<file path="config.mk">
export PLATFORM = ihp-sg13g2
export DESIGN_NAME = muldiv_sequencer_flat
export DESIGN_NICKNAME = d
export VERILOG_FILES = /design/src/rtl/muldiv_if.sv /design/src/rtl/muldiv_sequencer.sv /design/src/flat_wrapper.sv
export SDC_FILE = /design/constraint.sdc
export NUM_CORES = 1
export LEC_CHECK = 0
export ABC_CLOCK_PERIOD_IN_PS = 3700
export BUFFER_PORTS_ARGS = -buffer_cell sg13g2_buf_4
export CAP_MARGIN = 20
export CORE_MARGIN = 17
export CORE_UTILIZATION = 30
export DETAILED_ROUTE_END_ITERATION = 6
export SYNTH_ARGS = -nofsm -noshare
export SYNTH_HDL_FRONTEND = slang
export SYNTH_SLANG_ARGS = --single-unit
</file>
<file path="constraint.sdc">
create_clock -name clk -period 3.7 [get_ports clk]
set_input_delay 0.185 -clock clk [delete_from_list [all_inputs] [get_ports clk]]
set_output_delay 0.185 -clock clk [all_outputs]
set_load 0.05 [all_outputs]
</file>
<file path="src/rtl/muldiv_if.sv">
// rtl/muldiv_if.sv - EX-stage to mult/div sequencer bundle with HI/LO readback
interface muldiv_if #(
  parameter int WIDTH = 32
);
  logic             op_valid;
  logic [1:0]       op_code;
  logic [WIDTH-1:0] op_a;
  logic [WIDTH-1:0] op_b;
  logic             id_uses_hilo;
  logic             busy;
  logic             hilo_stall;
  logic             done;
  logic             div_zero;
  logic [WIDTH-1:0] hi;
  logic [WIDTH-1:0] lo;

  modport master (
    output op_valid, op_code, op_a, op_b, id_uses_hilo,
    input  busy, hilo_stall, done, div_zero, hi, lo
  );

  modport slave (
    input  op_valid, op_code, op_a, op_b, id_uses_hilo,
    output busy, hilo_stall, done, div_zero, hi, lo
  );
endinterface

</file>
<file path="src/rtl/muldiv_sequencer.sv">
// rtl/muldiv_sequencer.sv - bit-serial MULT/MULTU/DIV/DIVU sequencer owning HI/LO
module muldiv_sequencer #(
  parameter int WIDTH = 32
) (
  input  logic     clk,
  input  logic     rst_n,
  muldiv_if.slave  bus
);
  localparam int CW = $clog2(WIDTH);

  typedef enum logic [1:0] {IDLE, RUN, FIX} state_t;

  state_t           state, state_nxt;
  logic [CW-1:0]    cnt;
  logic             is_div;
  logic             neg_q;
  logic             neg_r;
  logic [WIDTH-1:0] acc_hi;
  logic [WIDTH-1:0] acc_lo;
  logic [WIDTH-1:0] opnd;
  logic [WIDTH-1:0] hi_q;
  logic [WIDTH-1:0] lo_q;
  logic             done_q;
  logic             dz_q;

  logic             start;
  logic             div_req;
  logic             zero_div;
  logic             is_signed;
  logic             sign_a;
  logic             sign_b;
  logic [WIDTH-1:0] mag_a;
  logic [WIDTH-1:0] mag_b;
  logic [WIDTH:0]   mul_sum;
  logic [WIDTH:0]   div_trial;
  logic             div_ge;
  logic [WIDTH-1:0] div_rem;
  logic [2*WIDTH-1:0] prod;
  logic [2*WIDTH-1:0] prod_fix;
  logic [WIDTH-1:0] quo_fix;
  logic [WIDTH-1:0] rem_fix;

  assign start     = (state == IDLE) && bus.op_valid;
  assign div_req   = bus.op_code[1];
  assign zero_div  = start && div_req && (bus.op_b == '0);
  assign is_signed = ~bus.op_code[0];
  assign sign_a    = is_signed & bus.op_a[WIDTH-1];
  assign sign_b    = is_signed & bus.op_b[WIDTH-1];
  assign mag_a     = sign_a ? -bus.op_a : bus.op_a;
  assign mag_b     = sign_b ? -bus.op_b : bus.op_b;

  // Multiply keeps {partial product, remaining multiplier bits} in acc_hi:acc_lo;
  // divide keeps {partial remainder, dividend bits becoming quotient bits}.
  assign mul_sum   = {1'b0, acc_hi} + (acc_lo[0] ? {1'b0, opnd} : '0);
  assign div_trial = {acc_hi, acc_lo[WIDTH-1]};
  assign div_ge    = div_trial >= {1'b0, opnd};
  assign div_rem   = div_trial[WIDTH-1:0] - opnd;

  assign prod      = {acc_hi, acc_lo};
  assign prod_fix  = neg_q ? -prod : prod;
  assign quo_fix   = neg_q ? -acc_lo : acc_lo;
  assign rem_fix   = neg_r ? -acc_hi : acc_hi;

  always_ff @(posedge clk or negedge rst_n) begin
    if (!rst_n) begin
      state <= IDLE;
    end else begin
      state <= state_nxt;
    end
  end

  always_comb begin
    state_nxt = state;
    case (state)
      IDLE:    if (start && !zero_div) state_nxt = RUN;
      RUN:     if (cnt == CW'(WIDTH - 1)) state_nxt = FIX;
      FIX:     state_nxt = IDLE;
      default: state_nxt = IDLE;
    endcase
  end

  always_ff @(posedge clk or negedge rst_n) begin
    if (!rst_n) begin
      cnt    <= '0;
      is_div <= 1'b0;
      neg_q  <= 1'b0;
      neg_r  <= 1'b0;
      acc_hi <= '0;
      acc_lo <= '0;
      opnd   <= '0;
      hi_q   <= '0;
      lo_q   <= '0;
      done_q <= 1'b0;
      dz_q   <= 1'b0;
    end else begin
      done_q <= 1'b0;
      dz_q   <= 1'b0;
      case (state)
        IDLE: begin
          if (zero_div) begin
            done_q <= 1'b1;
            dz_q   <= 1'b1;
          end else if (start) begin
            cnt    <= '0;
            is_div <= div_req;
            neg_q  <= sign_a ^ sign_b;
            neg_r  <= sign_a;
            acc_hi <= '0;
            if (div_req) begin
              acc_lo <= mag_a;
              opnd   <= mag_b;
            end else begin
              acc_lo <= mag_b;
              opnd   <= mag_a;
            end
          end
        end
        RUN: begin
          cnt <= cnt + CW'(1);
          if (is_div) begin
            acc_hi <= div_ge ? div_rem : div_trial[WIDTH-1:0];
            acc_lo <= {acc_lo[WIDTH-2:0], div_ge};
          end else begin
            {acc_hi, acc_lo} <= {mul_sum, acc_lo[WIDTH-1:1]};
          end
        end
        FIX: begin
          done_q <= 1'b1;
          if (is_div) begin
            hi_q <= rem_fix;
            lo_q <= quo_fix;
          end else begin
            {hi_q, lo_q} <= prod_fix;
          end
        end
        default: ;
      endcase
    end
  end

  assign bus.busy       = (state != IDLE);
  assign bus.hilo_stall = bus.busy & bus.id_uses_hilo;
  assign bus.done       = done_q;
  assign bus.div_zero   = dz_q;
  assign bus.hi         = hi_q;
  assign bus.lo         = lo_q;
endmodule

</file>
<file path="src/flat_wrapper.sv">
// flat-port wrapper written by rule: the top's interface ports become plain ports
module muldiv_sequencer_flat 
#(
  parameter int WIDTH = 32
)
  (clk, rst_n, bus_op_valid, bus_op_code, bus_op_a, bus_op_b, bus_id_uses_hilo, bus_busy, bus_hilo_stall, bus_done, bus_div_zero, bus_hi, bus_lo);
  muldiv_if #(.WIDTH(WIDTH)) bus_i ();
  input  logic clk;
  input  logic rst_n;
  input wire logic [$bits(bus_i.op_valid)-1:0] bus_op_valid;
  input wire logic [$bits(bus_i.op_code)-1:0] bus_op_code;
  input wire logic [$bits(bus_i.op_a)-1:0] bus_op_a;
  input wire logic [$bits(bus_i.op_b)-1:0] bus_op_b;
  input wire logic [$bits(bus_i.id_uses_hilo)-1:0] bus_id_uses_hilo;
  output wire logic [$bits(bus_i.busy)-1:0] bus_busy;
  output wire logic [$bits(bus_i.hilo_stall)-1:0] bus_hilo_stall;
  output wire logic [$bits(bus_i.done)-1:0] bus_done;
  output wire logic [$bits(bus_i.div_zero)-1:0] bus_div_zero;
  output wire logic [$bits(bus_i.hi)-1:0] bus_hi;
  output wire logic [$bits(bus_i.lo)-1:0] bus_lo;
  assign bus_i.op_valid = bus_op_valid;
  assign bus_i.op_code = bus_op_code;
  assign bus_i.op_a = bus_op_a;
  assign bus_i.op_b = bus_op_b;
  assign bus_i.id_uses_hilo = bus_id_uses_hilo;
  assign bus_busy = bus_i.busy;
  assign bus_hilo_stall = bus_i.hilo_stall;
  assign bus_done = bus_i.done;
  assign bus_div_zero = bus_i.div_zero;
  assign bus_hi = bus_i.hi;
  assign bus_lo = bus_i.lo;
  muldiv_sequencer #(.WIDTH(WIDTH)) u_core (.clk(clk), .rst_n(rst_n), .bus(bus_i));
endmodule
</file>
Word level (Yosys, flattened, before mapping)
Cells that the tools add are included.
{"block": "word_totals", "latch_bits": 0, "rom_bits": 0, "ramBits": 0, "in_bits": 70, "ff_bits": 172, "n_memories": 0}
{"block": "classes", "bitwise": 6, "eq_ne": 7, "n_mux": 28, "order_cmp": 1, "add_sub_neg": 8, "mul": 0, "reduce_logical": 12, "shift": 0, "div": 0}
{"op": "32-bit 2-to-1 mux", "n": 16}
{"op": "32-bit negation", "n": 4}
{"op": "32-bit one-hot mux with 2 select lines", "n": 2}
{"op": "64-bit 2-to-1 mux", "n": 1}
{"op": "64-bit negation", "n": 1}
{"op": "32-bit by 33-bit adder with 33-bit output", "n": 1}
{"op": "33-bit by 32-bit >= comparator with 1-bit output", "n": 1}
{"op": "32-bit zero test", "n": 1}
{"op": "32-bit subtractor", "n": 1}
{"op": "5-bit 2-to-1 mux", "n": 2}
{"op": "5-bit one-hot mux with 2 select lines", "n": 1}
{"op": "3-bit AND reduction", "n": 2}
{"op": "5-bit by 1-bit adder with 5-bit output, second input constant", "n": 1}
{"op": "5-bit equality test, second input constant", "n": 1}
{"op": "1-bit logical AND", "n": 4}
{"op": "2-bit 2-to-1 mux", "n": 2}
{"op": "2-bit by 1-bit inequality test with 1-bit output, second input constant", "n": 2}
{"op": "2-bit inequality test, second input constant", "n": 2}
{"op": "2-bit one-hot mux with 2 select lines", "n": 1}
{"op": "2-bit nonzero test", "n": 2}
{"op": "1-bit AND", "n": 3}
{"op": "2-bit by 1-bit equality test with 1-bit output, second input constant", "n": 1}
{"op": "2-bit equality test, second input constant", "n": 1}
{"op": "2-bit zero test", "n": 1}
{"op": "6 further kinds", "n": 8}

Depth between registers and ports, before layout
Gate-level depths: netlist (run 1).
{"block": "depth", "word_depth": 8, "depth_mapped": 22, "depth_no_buf": 14}

Worst setup path after synthesis (run 1)
Ideal clock, no wire load.
{"block": "synth_timing", "path_kind": "reg2reg", "from": "register u_core.acc_lo[2]", "to": "register u_core.hi_q[30], in the netlist u_core.bus.hi[30]", "required_time_ns": 3.574, "stages_incl_launch_ff": 22, "setup_time_ns": 0.126, "path_slack_ns": 1.120, "t_arrival_ns": 2.454, "n_path_buf": 7, "cell_sequence": "dfrbpq_1 buf_4 or3_1 buf_4 nor4_2 nand4_1 buf_2 or4_1 buf_2 or3_1 buf_4 or3_1 or2_1 buf_4 o21ai_1 and2_1 buf_1 and3_1 nand3_1 o21ai_1 xnor2_1 o21ai_1"}
{"block": "synth_between", "elab_chain_cells": 3}
{"item": "from (decl)", "line_no": "muldiv_sequencer.sv:19", "source": "logic [WIDTH-1:0] acc_lo;"}
{"item": "from (signal assigned)", "line_no": "muldiv_sequencer.sv:110", "source": "acc_lo <= mag_a;"}
{"item": "from (signal assigned)", "line_no": "muldiv_sequencer.sv:113", "source": "acc_lo <= mag_b;"}
{"item": "from (signal assigned)", "line_no": "muldiv_sequencer.sv:122", "source": "acc_lo <= {acc_lo[WIDTH-2:0], div_ge};"}
{"item": "64-bit negation", "line_no": "muldiv_sequencer.sv:60", "source": "assign prod_fix = neg_q ? -prod : prod;"}
{"item": "64-bit 2-to-1 mux", "line_no": "muldiv_sequencer.sv:60"}
{"item": "32-bit 2-to-1 mux", "line_no": "muldiv_sequencer.sv:129", "source": "if (is_div) begin"}
{"item": "to (signal assigned)", "line_no": "muldiv_sequencer.sv:130", "source": "hi_q <= rem_fix;"}
{"item": "to (signal assigned)", "line_no": "muldiv_sequencer.sv:133", "source": "{hi_q, lo_q} <= prod_fix;"}
{"item": "to (decl)", "line_no": "muldiv_sequencer.sv:21", "source": "logic [WIDTH-1:0] hi_q;"}
Every way passes these cells.
A chain may end at the register's enable or synchronous reset.

Final worst setup path (run 1)
{"block": "layout_timing", "from": "register u_core.acc_lo[0]", "to": "register u_core.hi_q[30], in the netlist u_core.bus.hi[30]"}
Same word-level chain as after synthesis.

==> results of run 1 <==
path summary, 6_finish.rpt:
check                                           endpoint  slack (ns)  cells after the start
max                        u_core.bus.hi[30]$_DFFE_PN0P_        0.57                     14
min                             u_core.neg_q$_DFFE_PN0P_        0.12                      3
max reg2reg                u_core.bus.hi[30]$_DFFE_PN0P_        0.57                     14
min reg2reg                  u_core.opnd[26]$_DFFE_PN0P_        0.28                      2
max in group asynchronous  u_core.bus.lo[28]$_DFFE_PN0P_        2.56                      6
min in group asynchronous   u_core.bus.lo[6]$_DFFE_PN0P_        0.28                      2
synthesized netlist by cell type, types with 35 or more instances:
master,number,area share
nand2b_1,60,0.020
a21oi_1,147,0.048
nor2b_1,35,0.011
inv_1,74,0.015
nand3_1,53,0.017
buf_1,225,0.059
o21ai_1,328,0.11
a22oi_1,59,0.023
nor3_1,39,0.013
mux2_1,46,0.030
xor2_1,69,0.036
and2_1,48,0.016
dfrbpq_1,172,0.30
nor2_1,163,0.043
nand2_1,271,0.071
xnor2_1,165,0.086
routing by layer:
layer | track usage | part of all wire
Metal5 | 0 | 0.000028
Metal4 | 0.00422 | 0.062
Metal3 | 0.132 | 0.45
Metal2 | 0.193 | 0.49
registers in the layout (all words and copies together) (netlist names):
signal and cells:
u_core.bus.lo 32, u_core.neg_r 1, u_core.cnt 5, u_core.neg_q 1, u_core.acc_lo 32, u_core.bus.done 1
u_core.bus.hi 32, u_core.bus.div_zero 1, u_core.state 2, u_core.acc_hi 32, u_core.is_div 1, u_core.opnd 32
cell type report:
| cell class | instances | share of cell area |
|---|---|---|
| Clock buffer | 49 | 0.0709 |
| Clock inverter | 12 | 0.00208 |
| Inverter | 74 | 0.0128 |
| Multi-Input combinational cell | 1655 | 0.530 |
| Sequential cell | 172 | 0.269 |
| Timing Repair Buffer | 359 | 0.115 |
through the flow:
step	area [µm²]	hold slack, ns	worst slack, ns
after floorplan	27700	0.270	1.12
after global placement	29100	0.271	0.488
after detailed placement	29100	0.274	0.424
after CTS	31400	0.0814	0.532
after global routing	31400	0.0277	0.192
final	31400	0.120	0.567
cell families (layout without fill, tap and decap cells):
kind of cell / count (synthesis) / after routing / synth area share
mux: 46 / 46 / 0.0301
xor+xnor: 234 / 234 / 0.123
simple gates: 783 / 783 / 0.240
buf+inv: 350 / 494 / 0.0955
flops: 172 / 172 / 0.304
compound gates: 592 / 592 / 0.207
critical path, cell delays in order, from the launching register on:
cell	delay (ns)
dfrbpq_1	0.24
or3_1	0.20
nor4_2	0.23
nand4_1	0.30
or4_1	0.29
or3_1	0.21
or3_1	0.17
or2_1	0.14
o21ai_1	0.34
and2_1	0.19
and3_1	0.14
nand3_1	0.17
o21ai_1	0.18
xnor2_1	0.13
o21ai_1	0.07
power breakdown:
part           switching [mW]  total [mW]  internal [mW]
combinational            3.80        6.29           2.49
clock                   0.776        2.71           1.93
sequential              0.538        3.85           3.31
==> results.toml, run 1 <==
[synthesis]
syn_area_um2 = 27700
ys_warn_count = 1
synth_nets = 2247
ys_ff_latch = 172
synth_cell_types = 35
synth-main-ff-cell = "dfrbpq_1"
ys_seq_area_frac = 0.304
syn_area_per_cell_um2 = 12.7
syn_inst = 2177

[detailed_routing]
viasPerCell = 6.70
metal3_length_mm = 32.3
dr.pass1.iters = 6
wire_per_inst_um = 31.0
drc = 0
ant_nets = 0
vias = 15600
wl_metal4_mm = 4.45
initialDrtViolationCount = 1008
wirelength_mm = 71.8
metal2Wirelength_mm = 35.0

[global_routing]
track_usage = 0.0808
grt_pass1_wl_mm = 108
grt_max_degree = 17
first_global_vias = 15300
overflow = 0
antenna_found_initial = 0

[run]
drv_cap = 0

[run_status]
status = "complete, but fails checks"
violations = "max-fanout violations"

[floorplan]
ios = 138
core-area_um2 = 90600
die_w_um = 338
rows = 79
tap_cells = 0
die-area_um2 = 114000
dieHeight_um = 338
initial_core_util = 0.306

[power]
p_leak_nw = 3880
power_density_nw_per_um2 = 410
total_power_mw = 12.9
vdd_drop_max_v = 0.0285

[worst_setup_path]
end_kind = "flip-flop"
critPathLaunchType = "flip-flop"
crit_type = "reg2reg"
cp.required_ns = 3.88
crit_start = "u_core.acc_lo[0]$_DFFE_PN0P_"
worstPathMaxFanout = 7
cp.arrival_ns = 3.31
worstReg2RegStart = "u_core.acc_lo[0]$_DFFE_PN0P_"

[final_layout]
fillerInstances = 5945
final_common_cell = "o21ai_1"
register_area_um2 = 8430
area_growth_pct = 13.2
layout_common_cells = "o21ai_1, nand2_1, buf_1"
antenna_cells = 0
final_layout_size_suffix_gt1_frac = 0.0870
final_util = 0.346
stdcell_count = 2321
final_nets = 2381
multiInputGateArea_um2 = 16600

[cts]
cts_setup_buffers = 0
ctsHtreeMaxLevel = 5
cts_buffers = 49
clkSinkCount = 172
cts_resized = 0
cts_root_buf = "buf_16"
clock_latency_ns = 0.31
clk_pin_slew_worst_paths_ns = 0.02
postCtsHoldBufs = 0
clk_path_buf_depth = 3
cts_tree = "done"

[placed_design]
gp_congestion = 0.556
placed_cells = 2260
hpwlAfterDp_mm = 58.8
port_buffers = 137

[sta]
finalCriticalPeriod_ns = 3.13
finalHoldViolations = 0
relSlewSlack = 0.772
fin_crit_sh = 0.847
fin_skew_ns = 0.0301
tightest_slew_ns = 0.572
setup_viol = 0
rsz0062_at_grt = "no"
drv_fanout = 1
fmax_mhz = 319
setup_tns_ns = 0
final_max_slew_viol_count = 0

[worst_hold_path]
worst_hold_path_type = "in2reg"
min-delay-start = "bus_op_code[0]"
No activity file was read; power rests on OpenSTA's default activity.
==> inputs of run 2 (changes only) <==
--- a/config.mk
+++ b/config.mk
@@ -5,7 +5,8 @@
 export SDC_FILE = /design/constraint.sdc
 export NUM_CORES = 1
 export LEC_CHECK = 0
-export ABC_CLOCK_PERIOD_IN_PS = 3700
+export ABC_AREA = 1
+export ABC_CLOCK_PERIOD_IN_PS = 3150
 export BUFFER_PORTS_ARGS = -buffer_cell sg13g2_buf_4
 export CAP_MARGIN = 20
 export CORE_MARGIN = 17
==> constraint.sdc (replaced) <==
create_clock -name clk -period 3.15 [get_ports clk]
set_input_delay 0.1575 -clock clk [delete_from_list [all_inputs] [get_ports clk]]
set_output_delay 0.1575 -clock clk [all_outputs]
set_load 0.05 [all_outputs]
==> results.toml, run 2 <==
[sta]
finalHoldViolations = 0
relSlewSlack = 0.637
finalCriticalPeriod_ns = 3.58
holdWs_ns = 0.0879
rsz0062_at_grt = "yes"
final_max_slew_viol_count = 0
tightest_slew_ns = 0.910
setup_viol = 68
drv_fanout = 1
fin_crit_sh = 1.14
fmax_mhz = 280
setup_tns_ns = -12.40
worst_slack_ns = -0.426
fin_skew_ns = 0.00854

[cts]
clk_pin_slew_worst_paths_ns = 0.03
clkSinkCount = 172
cts_buffers = 49
cts_root_buf = "buf_16"
clock_latency_ns = 0.30
postCtsHoldBufs = 0
clk_path_buf_depth = 3
ctsHtreeMaxLevel = 5
cts_tree = "done"

[power]
p_leak_nw = 3570
vdd_drop_max_v = 0.0125
total_power_mw = 17.5
power_density_nw_per_um2 = 511

[synthesis]
ys_seq_area_frac = 0.318
synth_compound_area_frac = 0.190
synth_nets = 2135
ys_ff_latch = 172
synthMuxAreaShare = 0.000685
synth.most_common_cell = "nand2_1"
synth_xor_area_frac = 0.0843
ys_warn_count = 1
yosysTopAreaCell = "dfrbpq_1"
synth_simple_gate_area_frac = 0.262
syn_area_um2 = 26500
yosys-top-cells-area = "dfrbpq_1, a21oi_1, nand2_1"
synth_commonest_cells = "nand2_1, a21oi_1, nor2_1"
synth_cell_types = 40
syn_area_per_cell_um2 = 12.8
syn_inst = 2065
synth_top_area_share = 0.318
synth-main-ff-cell = "dfrbpq_1"
synth_comb_area_leader = "simple AND/OR/NAND/NOR gates"

[global_routing]
overflow = 0
antenna_found_initial = 0
track_usage = 0.0841
grt_max_degree = 17
first_global_vias = 15400
grt_pass1_wl_mm = 109

[worst_setup_path]
crit_start = "u_core.acc_lo[0]$_DFFE_PN0P_"
cp.required_ns = 3.32
ff2ff_path_depth = 44
end_kind = "flip-flop"
cpMaxStageDelayCell = "dfrbpq_2"
critical_path.max_stage_delay_ns = 0.18
crit_type = "reg2reg"
r2r_slack_ns = -0.43
cp_common_cell = "buf_1"
critPathLaunchType = "flip-flop"
worstReg2RegStart = "u_core.acc_lo[0]$_DFFE_PN0P_"
r2r_end = "u_core.bus.lo[9]$_DFFE_PN0P_"
cp.arrival_ns = 3.74
worstPathMaxFanout = 2

[placed_design]
port_buffers = 137
gp_congestion = 0.558
hpwlAfterDp_mm = 57.4
placed_cells = 2415
preCtsSetupSlack_ns = -0.179
placed_cell_area_um2 = 29000

[worst_hold_path]
worst_hold_path_type = "in2async"

[final_layout]
antenna_cells = 0
final_layout_size_suffix_gt1_frac = 0.184
area_growth_pct = 29.0
layout_common_cells = "buf_1, nand2_1, a21oi_1"
final_common_cell = "buf_1"
postLayoutCellArea_um2 = 34200
final_util = 0.391
final_nets = 2773
stdcell_count = 2713

[floorplan]
core-area_um2 = 87500
die-area_um2 = 110000
tap_cells = 0
die_w_um = 331
ios = 138
dieHeight_um = 331
initial_core_util = 0.303
rows = 78

[detailed_routing]
wirelength_mm = 75.7
ant_nets = 0
dr.pass1.iters = 5
wire_per_inst_um = 27.9
initialDrtViolationCount = 1176
drc = 0
viasPerCell = 6.13
vias = 16600

[run_status]
status = "complete, but fails checks"
violations = "max-fanout violations, negative setup slack"

[run]
drv_cap = 0
-- run 2: power by group --
group | switching (mW) | internal (mW) | total [mW]
combinational | 5.47 | 3.98 | 9.45
sequential | 0.608 | 4.26 | 4.87
clock | 0.892 | 2.26 | 3.16
-- run 2: worst max path at each step --
stage,end,cells after the start
after floorplan,u_core.acc_lo[25]$_DFFE_PN0P_,41
after global placement,u_core.bus.hi[30]$_DFFE_PN0P_,36
after detailed placement,u_core.acc_lo[23]$_DFFE_PN0P_,39
after CTS,u_core.bus.hi[30]$_DFFE_PN0P_,36
after global routing,u_core.bus.hi[30]$_DFFE_PN0P_,37
final,u_core.bus.lo[9]$_DFFE_PN0P_,44
-- run 2: what timing repair did --
item / CTS / global route
gates cloned: 0 / 0
pin swaps: 6 / 70
gates resized for setup: 24 / 196
setup buffers: 107 / 170
endpoints found under the setup margin: 59 / 140
-- run 2: kinds of logic (layout without fill, tap and decap cells) --
| logic type | after synthesis | after routing |
|---|---|---|
| xor+xnor | 154 | 154 |
| mux | 1 | 1 |
| simple gates | 847 | 847 |
| compound gates | 529 | 529 |
| buf+inv | 362 | 1010 |
| flops | 172 | 172 |
-- run 2: layer usage --
layer	wire length [µm]	global-route usage
Metal4	5870	0.00534
Metal5	45	0
Metal2	37500	0.209
Metal3	32200	0.131
-- run 2: area by class of cell --
type / instances / area [µm²]
Inverter: 212 / 1400
Clock inverter: 12 / 65.3
Multi-Input combinational cell: 1531 / 14700
Timing Repair Buffer: 737 / 7390
Fill cell: 5547 / 53300
Clock buffer: 49 / 2220
Sequential cell: 172 / 8440
-- run 2: worst max-delay path: cells and delay by family, from the launching register on --
family                    cells  cell delay, ns
AOI/OAI and AO/OA             1            0.09
xor gates and xnor gates      1            0.14
buffers and inverters        36            2.49
DFF                           1            0.18
and+or+nand+nor               6            0.54
==> inputs of run 3 (changes only) <==
--- a/config.mk
+++ b/config.mk
@@ -6,12 +6,13 @@
 export NUM_CORES = 1
 export LEC_CHECK = 0
 export ABC_AREA = 1
-export ABC_CLOCK_PERIOD_IN_PS = 3150
+export ABC_CLOCK_PERIOD_IN_PS = 3600
 export BUFFER_PORTS_ARGS = -buffer_cell sg13g2_buf_4
 export CAP_MARGIN = 20
 export CORE_MARGIN = 17
 export CORE_UTILIZATION = 30
 export DETAILED_ROUTE_END_ITERATION = 6
+export SKIP_CTS_REPAIR_TIMING = 1
 export SYNTH_ARGS = -nofsm -noshare
 export SYNTH_HDL_FRONTEND = slang
 export SYNTH_SLANG_ARGS = --single-unit
==> constraint.sdc (replaced) <==
create_clock -name clk -period 3.6 [get_ports clk]
set_input_delay 0.18 -clock clk [delete_from_list [all_inputs] [get_ports clk]]
set_output_delay 0.18 -clock clk [all_outputs]
set_load 0.05 [all_outputs]
==> results.toml, run 3 (synthesized netlist as in run 2, its figures left out) <==
[final_layout]
layout_common_cells = "nand2_1, buf_1, a21oi_1"
final_layout_size_suffix_gt1_frac = 0.147
antenna_cells = 0
multiInputGateArea_um2 = 14300
final_util = 0.349
area_growth_pct = 15.3
register_area_um2 = 8430
final_nets = 2454
stdcell_count = 2394
fillerInstances = 5764
final_common_cell = "nand2_1"

[run_status]
status = "complete, but fails checks"
violations = "max-fanout violations"

[detailed_routing]
viasPerCell = 6.36
wire_per_inst_um = 29.1
dr.pass1.iters = 5
wirelength_mm = 69.7
ant_nets = 0
initialDrtViolationCount = 1154
vias = 15200
drc = 0

[power]
p_int_mw = 8.40
power.switching_mw = 5.71
power_density_nw_per_um2 = 462
sw_frac_of_total = 0.405
vdd_drop_max_v = 0.0142
p_clk_frac = 0.196
pwr-share-comb = 0.501
seqPwrFrac = 0.303
p_leak_nw = 3730

[worst_setup_path]
cp_common_cell = "buf_1"
end_kind = "flip-flop"
path_buf_inv = 33
critPathLaunchType = "flip-flop"
cpMaxStageDelayCell = "dfrbpq_1"
critical_path.max_stage_delay_ns = 0.21
cp.arrival_ns = 3.61
worstPathMaxFanout = 4
crit_type = "reg2reg"
cp.required_ns = 3.76
path_delay_family = "buffers and inverters"

[global_routing]
grt_max_degree = 17
antenna_found_initial = 0
track_usage = 0.0797
first_global_vias = 14300
grt_pass1_wl_mm = 103
overflow = 0

[floorplan]
ios = 138
die_w_um = 331
dieHeight_um = 331
die-area_um2 = 110000
core-area_um2 = 87500
rows = 78
tap_cells = 0
initial_core_util = 0.303

[sta]
finalHoldViolations = 0
fin_skew_ns = 0.00975
finalCriticalPeriod_ns = 3.45
setup_viol = 0
fin_crit_sh = 0.957
fmax_mhz = 290
relSlewSlack = 0.711
setup_tns_ns = 0
worst_slack_ns = 0.155
tightest_slew_ns = 0.724
holdWs_ns = 0.0959
final_max_slew_viol_count = 0
drv_fanout = 1

[cts]
cts_root_buf = "buf_16"
clock_latency_ns = 0.30
clkSinkCount = 172
cts_tree = "done"
cts_buffers = 49
ctsHtreeMaxLevel = 5
clk_pin_slew_worst_paths_ns = 0.03
clk_path_buf_depth = 3

[placed_design]
gp_congestion = 0.561
port_buffers = 137
preCtsSetupSlack_ns = 0.0149
hpwlAfterDp_mm = 56.6
placed_cells = 2250

[worst_hold_path]
worst_hold_path_type = "in2async"

[run]
drv_cap = 0
-- run 3: layout make-up --
cell class              instances  area share
flip-flops and latches        172       0.276
repair buffers                418       0.136
inverters                     212      0.0441
multi-input cells            1531       0.469
clock buffers                  49      0.0727
clock inverters                12     0.00214
-- run 3: worst paths after layout --
check	slack [ns]	endpoint	cells after the start	from
max	0.15	u_core.acc_hi[4]$_DFFE_PN0P_	43	u_core.opnd[0]$_DFFE_PN0P_
min	0.1	u_core.bus.lo[14]$_DFFE_PN0P_	1	rst_n
max reg2reg	0.15	u_core.acc_hi[4]$_DFFE_PN0P_	43	u_core.opnd[0]$_DFFE_PN0P_
min reg2reg	0.30	u_core.cnt[2]$_DFFE_PN0P_	2	u_core.cnt[2]$_DFFE_PN0P_
max in group asynchronous	2.49	u_core.opnd[2]$_DFFE_PN0P_	5	rst_n
min in group clk	0.15	u_core.bus.div_zero$_DFF_PN0_	4	bus_op_b[30]
-- run 3: metrics by stage --
stage,instance area (µm²),power [mW]
finish,30600,14.1
global route,30600,15.0
CTS,29800,13.5
detailed placement,27500,10.7
global placement,27500,10.6
floorplan,26500,9.47
-- run 3: power groups by stage --
stage                     sequential [mW]  clock (mW)  combinational [mW]
after floorplan                      4.22           0                5.25
after global placement               4.27           0                6.34
after detailed placement             4.28           0                6.46
after CTS                            4.27        2.77                6.49
after global routing                 4.35        2.86                7.78
final                                4.27        2.77                7.07
-- run 3: metal layers --
layer | global-route usage | routed length (µm)
Metal4 | 0.00331 | 4690
Metal2 | 0.198 | 34500
Metal5 | 0 | 40
Metal3 | 0.125 | 30500
